<file path="config.mk">
export PLATFORM = ihp-sg13g2
export DESIGN_NAME = wb_arbiter_rr
export DESIGN_NICKNAME = d
export VERILOG_FILES = /design/src/rtl/wb_arbiter_rr.sv
export SDC_FILE = /design/constraint.sdc
export NUM_CORES = 1
export LEC_CHECK = 0
export BUFFER_PORTS_ARGS = -buffer_cell sg13g2_buf_2
export CAP_MARGIN = 20
export CORE_ASPECT_RATIO = 1.2
export CORE_MARGIN = 25
export CORE_UTILIZATION = 34
export DETAILED_ROUTE_END_ITERATION = 16
export MAX_ROUTING_LAYER = Metal4
export PLACE_DENSITY = 0.86
export SETUP_SLACK_MARGIN = 0.15
export SYNTH_ARGS = -nofsm -noshare
export SYNTH_HDL_FRONTEND = slang
export SYNTH_SLANG_ARGS = --single-unit
</file>
<file path="constraint.sdc">
create_clock -name clk -period 1.31 [get_ports clk]
set_input_delay 0.0655 -clock clk [delete_from_list [all_inputs] [get_ports clk]]
set_output_delay 0.0655 -clock clk [all_outputs]
set_load 0.01 [all_outputs]
</file>
<file path="src/rtl/wb_arbiter_rr.sv">
// ============================================================================
// Module   : wb_arbiter_rr
// Purpose  : Round-robin arbiter sharing one pipelined Wishbone slave among
//            numm masters, with outstanding-request tracking per grant.
// Option   : WB_ARB_TIMEOUT_EN enables the no-response abort timer.
// Revision : 1.0 - initial release
// ============================================================================
`default_nettype none

module wb_arbiter_rr #(
   parameter int numm    = 3,
   parameter int maxout  = 4,
   parameter int timeout = 255,
   parameter int aw      = 32,
   parameter int dw      = 32
) (
   input  logic                        clk,
   input  logic                        rst,
   input  logic [numm-1:0]             wbm_cyc,
   input  logic [numm-1:0]             wbm_stb,
   input  logic [numm-1:0]             wbm_we,
   input  logic [numm-1:0][aw-1:0]     wbm_adr,
   input  logic [numm-1:0][dw/8-1:0]   wbm_sel,
   input  logic [numm-1:0][dw-1:0]     wbm_dat_w,
   output logic [numm-1:0]             wbm_stall,
   output logic [numm-1:0]             wbm_ack,
   output logic [numm-1:0]             wbm_err,
   output logic [numm-1:0][dw-1:0]     wbm_dat_r,
   output logic                        wbs_cyc,
   output logic                        wbs_stb,
   output logic                        wbs_we,
   output logic [aw-1:0]               wbs_adr,
   output logic [dw/8-1:0]             wbs_sel,
   output logic [dw-1:0]               wbs_dat_w,
   input  logic                        wbs_stall,
   input  logic                        wbs_ack,
   input  logic                        wbs_err,
   input  logic [dw-1:0]               wbs_dat_r,
   output logic [numm-1:0]             grant
);

   localparam int iw = $clog2(numm);
   localparam int cw = $clog2(maxout + 1);

   typedef enum logic [0:0] {IDLE = 1'b0, GRANT = 1'b1} state_t;

   state_t              state, state_n;
   logic [iw-1:0]       ptr, ptr_n, win_idx;
   logic [cw-1:0]       cnt, cnt_n;
   logic [numm-1:0]     grant_n, win_oh, req;
   logic                win_found;
   logic                own_cyc, own_stb, own_we;
   logic [aw-1:0]       own_adr;
   logic [dw/8-1:0]     own_sel;
   logic [dw-1:0]       own_dat;
   logic                full, resp, resp_ok, live, accept, to_hit;

`ifdef WB_ARB_TIMEOUT_EN
   localparam int tw = $clog2(timeout + 1);
   logic [tw-1:0]   timer;
   logic [numm-1:0] abort_mask;

   // timer holds (cycles since acceptance - 1), so the abort lands on the
   // timeout-th cycle after the request was accepted
   assign to_hit = (state == GRANT) && (cnt != '0) && !resp && (timer == tw'(timeout - 1));
   assign req    = wbm_cyc & ~abort_mask;

   always_ff @(posedge clk) begin
      if (rst) begin
         timer      <= '0;
         abort_mask <= '0;
      end else begin
         timer      <= (state != GRANT || cnt == '0 || resp || to_hit) ? '0 : timer + tw'(1);
         abort_mask <= (abort_mask & wbm_cyc) | (to_hit ? grant : '0);
      end
   end
`else
   logic unused_cfg;
   assign unused_cfg = (timeout < 1);
   assign to_hit     = 1'b0;
   assign req        = wbm_cyc;
`endif

   always_ff @(posedge clk) begin
      if (rst) begin
         state <= IDLE;
         grant <= '0;
         ptr   <= iw'(numm - 1);
         cnt   <= '0;
      end else begin
         state <= state_n;
         grant <= grant_n;
         ptr   <= ptr_n;
         cnt   <= cnt_n;
      end
   end

   // rotating search starting just after the last winner
   always_comb begin
      int j;
      win_found = 1'b0;
      win_idx   = '0;
      win_oh    = '0;
      for (int k = 1; k <= numm; k++) begin
         j = (int'(ptr) + k) % numm;
         if (!win_found && req[j]) begin
            win_found = 1'b1;
            win_idx   = iw'(j);
            win_oh[j] = 1'b1;
         end
      end
   end

   always_comb begin
      own_cyc = 1'b0;
      own_stb = 1'b0;
      own_we  = 1'b0;
      own_adr = '0;
      own_sel = '0;
      own_dat = '0;
      for (int i = 0; i < numm; i++) begin
         if (grant[i]) begin
            own_cyc = wbm_cyc[i];
            own_stb = wbm_stb[i];
            own_we  = wbm_we[i];
            own_adr = wbm_adr[i];
            own_sel = wbm_sel[i];
            own_dat = wbm_dat_w[i];
         end
      end

      full      = (cnt == cw'(maxout));
      resp      = wbs_ack | wbs_err;
      resp_ok   = (state == GRANT) && own_cyc && (cnt != '0) && resp;
      live      = (state == GRANT) && own_cyc && !to_hit;

      wbs_cyc   = live;
      wbs_stb   = live && own_stb && !full;
      wbs_we    = live && own_we;
      wbs_adr   = live ? own_adr : '0;
      wbs_sel   = live ? own_sel : '0;
      wbs_dat_w = live ? own_dat : '0;
      accept    = wbs_stb && !wbs_stall;

      for (int i = 0; i < numm; i++) begin
         wbm_stall[i] = 1'b1;
         wbm_ack[i]   = 1'b0;
         wbm_err[i]   = 1'b0;
         wbm_dat_r[i] = '0;
         if (grant[i]) begin
            wbm_stall[i] = !live || full || wbs_stall;
            wbm_ack[i]   = resp_ok && wbs_ack;
            wbm_err[i]   = (resp_ok && wbs_err) || to_hit;
            wbm_dat_r[i] = wbs_dat_r;
         end
      end

      state_n = state;
      grant_n = grant;
      ptr_n   = ptr;
      cnt_n   = cnt;
      case (state)
         IDLE: begin
            cnt_n = '0;
            if (win_found) begin
               state_n = GRANT;
               grant_n = win_oh;
               ptr_n   = win_idx;
            end
         end
         GRANT: begin
            if (!own_cyc || to_hit) begin
               state_n = IDLE;
               grant_n = '0;
               cnt_n   = '0;
            end else if (accept && !resp_ok) begin
               cnt_n = cnt + cw'(1);
            end else if (!accept && resp_ok) begin
               cnt_n = cnt - cw'(1);
            end
         end
         default: state_n = IDLE;
      endcase
   end

endmodule

`default_nettype wire

</file>
==> results by group <==
Worst setup path
  – Worst reg2reg path startpoint: grant[1]$_SDFFE_PP0P_
  – WS Path Type: register to output port
  – Max FO, Critical Path: 8
  – Reg2reg path depth: 7
  – Kind of end point of the critical path: output port
  – Worst R2R Setup Slack: 0.14 ns
  – Critical Path Start Type: register
  – FF-to-FF End: cnt[1]$_SDFFE_PP0P_
  – CP required: 1.24 ns
  – Crit path DAT: 1.14 ns

Timing
  – Worst-Margin Slew: 0.256 ns
  – Min Tclk post-route: 1.21 ns
  – Unrepaired setup endpoints after global routing: yes
  – Layout Skew: 0.00119 ns
  – Final setup violation count: 0
  – Crit share post-route: 0.923
  – Max-fanout violation count: 0
  – Final hold viol count: 0
  – Slew margin rel.: 0.898
  – Pins Over Slew Limit: 0
  – F_max: 827 MHz
  – Setup TNS: 0 ns

Placed design
  – Port Buf Inserts: 428
  – RD Place Congestion: 0.853
  – Hpwl dp: 29.5 mm

Clocking
  – Hold buffers post-CTS: 0
  – Root Driver: buf_4
  – H-Tree Depth: 1
  – CTS buffer count: 3
  – Worst skew pair latency: 0.17 ns
  – Clock-pin slew on the worst setup and hold paths: 0.04 ns
  – Clock tree buffer depth: 2
  – CTS Sinks: 9
  – CTS tree: done

Detailed routing
  – Metal3 WL: 14.6 mm
  – Routed WL per cell: 37.8 um
  – Drt drc: 0
  – Post-DRT Antenna Nets: 0
  – DR pass1 iterations: 5
  – Detailed Route WL: 35.3 mm
  – Metal4 WL: 2.47 mm
  – Via/cell ratio: 6.23
  – Initial DRC Count: 638
  – Metal2 WL: 18.1 mm
  – Vias: 5823

Synthesis
  – Mean Syn Cell Area: 10.6 um^2
  – Synth area leaders: a221oi_1 22%, and2_1 21%, nor3_1 14%, nor2b_1 14%, dfrbpq_1 9.3%
  – Post-Syn Instances: 445
  – Largest area contributor in the netlist: a221oi_1
  – Post-Syn Area: 4730 um^2
  – Post-synth cell types: 24
  – Main synth FF type: dfrbpq_1
  – Area fraction of the dominant cell type after synthesis: 0.218
  – FF+latch count, synth: 9
  – Yosys warning total: 1
  – Seq/Total Area, Yosys: 0.0932

Power and ir drop
  – Pwr Total: 0.00158 W
  – Clock power frac: 0.096
  – Psw: 0.000559 W
  – Part of the power in registers: 0.252
  – Internal: 0.00102 W
  – IR drop worst, VDD: 0.00322 V
  – Comb power frac: 0.652
  – Sw Share: 0.353
  – Power Density: 157 nW/um^2
  – Leak: 312 nW

Finish
  – Layout Nets: 1185
  – Share of cells above drive strength 1: 0.608
  – Area Overhead vs Synth: 113%
  – Fillers: 575
  – Commonest non-fill, non-tap cells in the layout: 466 x buf_2, 107 x and2_1, 71 x a221oi_1, 71 x nor2b_1, 50 x nor3_2
  – Most common cell after layout, fill and taps aside: buf_2
  – Antenna diodes: 0

Floorplanning
  – IO Count: 429
  – Chip width: 158 um
  – # rows: 33
  – Die area: 28200 um^2
  – N_taps: 0
  – Core area: 13400 um^2
  – Initial core utilization: 0.354
  – Die Y: 179 um

Global routing
  – Pin count of the biggest net entering global routing: 9
  – Overall Global Routing Usage: 0.205
  – Vias in the first global route: 5234
  – Antenna violations before repair: 0
  – Overflow after GRT: 0
  – Global-route wire length before repair: 44.9 mm

Worst hold path
  – Min-delay src: rst
  – Hold Crit Depth: 2
  – Worst min-delay path endpoint: state$_SDFF_PP0_
  – Hold Crit Class: primary input to register

Run
  – Max-cap viol count: 0

Outcome
  – Status: completed
[final cells by class]
class,instances,area [um^2],share of cell area
repair buffers,531,5280,0.525
clock buffers,3,43.5,0.00433
flip-flops and latches,9,446,0.0443
clock inverters,1,5.44,0.000541
multi-input cells,376,4200,0.417
tie cells,9,65.3,0.00649
inverters,5,29.0,0.00288
[stage by stage]
stage	instance area (um^2)	setup WS (ns)	hold WS, ns	util	instances
4_1_cts	9610	0.111	0.0463	0.720	928
5_1_grt	10100	0.0307	0.0573	0.754	934
2_1_floorplan	4790	0.158	0.194	-	453
6_report	10100	0.100	0.0539	0.754	934
3_3_place_gp	8920	0.176	0.212	0.668	919
3_5_place_dp	8920	0.132	0.223	0.668	919
[logic make-up (layout without fill, tap and decap cells)]
family / Yosys count / count (layout) / synth area share
buffers and inverters: 59 / 540 / 0.0986
AND/OR/NAND/NOR: 282 / 282 / 0.541
XOR/XNOR: 1 / 1 / 0.00307
multiplexers: 1 / 1 / 0.00384
flip-flops: 9 / 9 / 0.0932
other: 1 / 9 / 0.00153
AO/OA/AOI/OAI: 92 / 92 / 0.259
[cells in the mapped netlist, drive strengths merged, types with 4 or more instances]
cell type and number:
dfrbpq 9, nand2 11, nor2 5, nor3 75, a21oi 14, buf 54
o21ai 6, nor2b 72, nand3b 4, a221oi 71, inv 5, and2 107
[state kept, by name (all words and copies together) (netlist names)]
register,flops
cnt,3
grant,3
ptr,2
state,1
[per-layer routing]
| layer | track usage | part of all wire | up-vias |
|---|---|---|---|
| Metal1 | - | - | 2584 |
| Metal2 | 0.389 | 0.51 | 2849 |
| Metal3 | 0.217 | 0.42 | 390 |
| Metal4 | 0.00650 | 0.070 | 0 |
| Metal5 | - | 0 | - |
[worst max-delay path by stage]
| stage | start | end | slack, ns | cells after the start |
|---|---|---|---|---|
| 2_1_floorplan | grant[1]$_SDFFE_PP0P_ | cnt[1]$_SDFFE_PP0P_ | 0.16 | 6 |
| 3_3_place_gp | grant[0]$_SDFFE_PP0P_ | wbs_sel[2] | 0.18 | 6 |
| 3_5_place_dp | grant[2]$_SDFFE_PP0P_ | wbs_adr[12] | 0.13 | 6 |
| 4_1_cts | grant[0]$_SDFFE_PP0P_ | wbs_sel[2] | 0.11 | 6 |
| 5_1_grt | grant[1]$_SDFFE_PP0P_ | wbs_dat_w[30] | 0.03 | 8 |
| 6_report | grant[1]$_SDFFE_PP0P_ | wbs_adr[13] | 0.10 | 7 |
[what timing repair did]
| item | in CTS | in global routing |
|---|---|---|
| gates resized for setup | 112 | 69 |
| endpoints found under the setup margin | 136 | 129 |
| setup buffers | 5 | 6 |
| pin swaps | 10 | 21 |
[power groups by stage]
stage | Sequential (W) | Combinational, W | Clock, W
after floorplan | 0.000399 | 0.000355 | 0
after global placement | 0.000400 | 0.000804 | 0
after detailed placement | 0.000402 | 0.000833 | 0
after CTS | 0.000399 | 0.000924 | 0.000151
after global routing | 0.000401 | 0.00109 | 0.000163
final | 0.000400 | 0.00103 | 0.000152
[critical path: stages, from the launching register on]
cell and delay, ns:
dfrbpq_2 0.21, buf_1 0.08, nor2b_2 0.10, buf_8 0.12, buf_2 0.12, a221oi_1 0.09
nor3_1 0.13, buf_2 0.13
No activity file was read; power rests on OpenSTA's default activity.
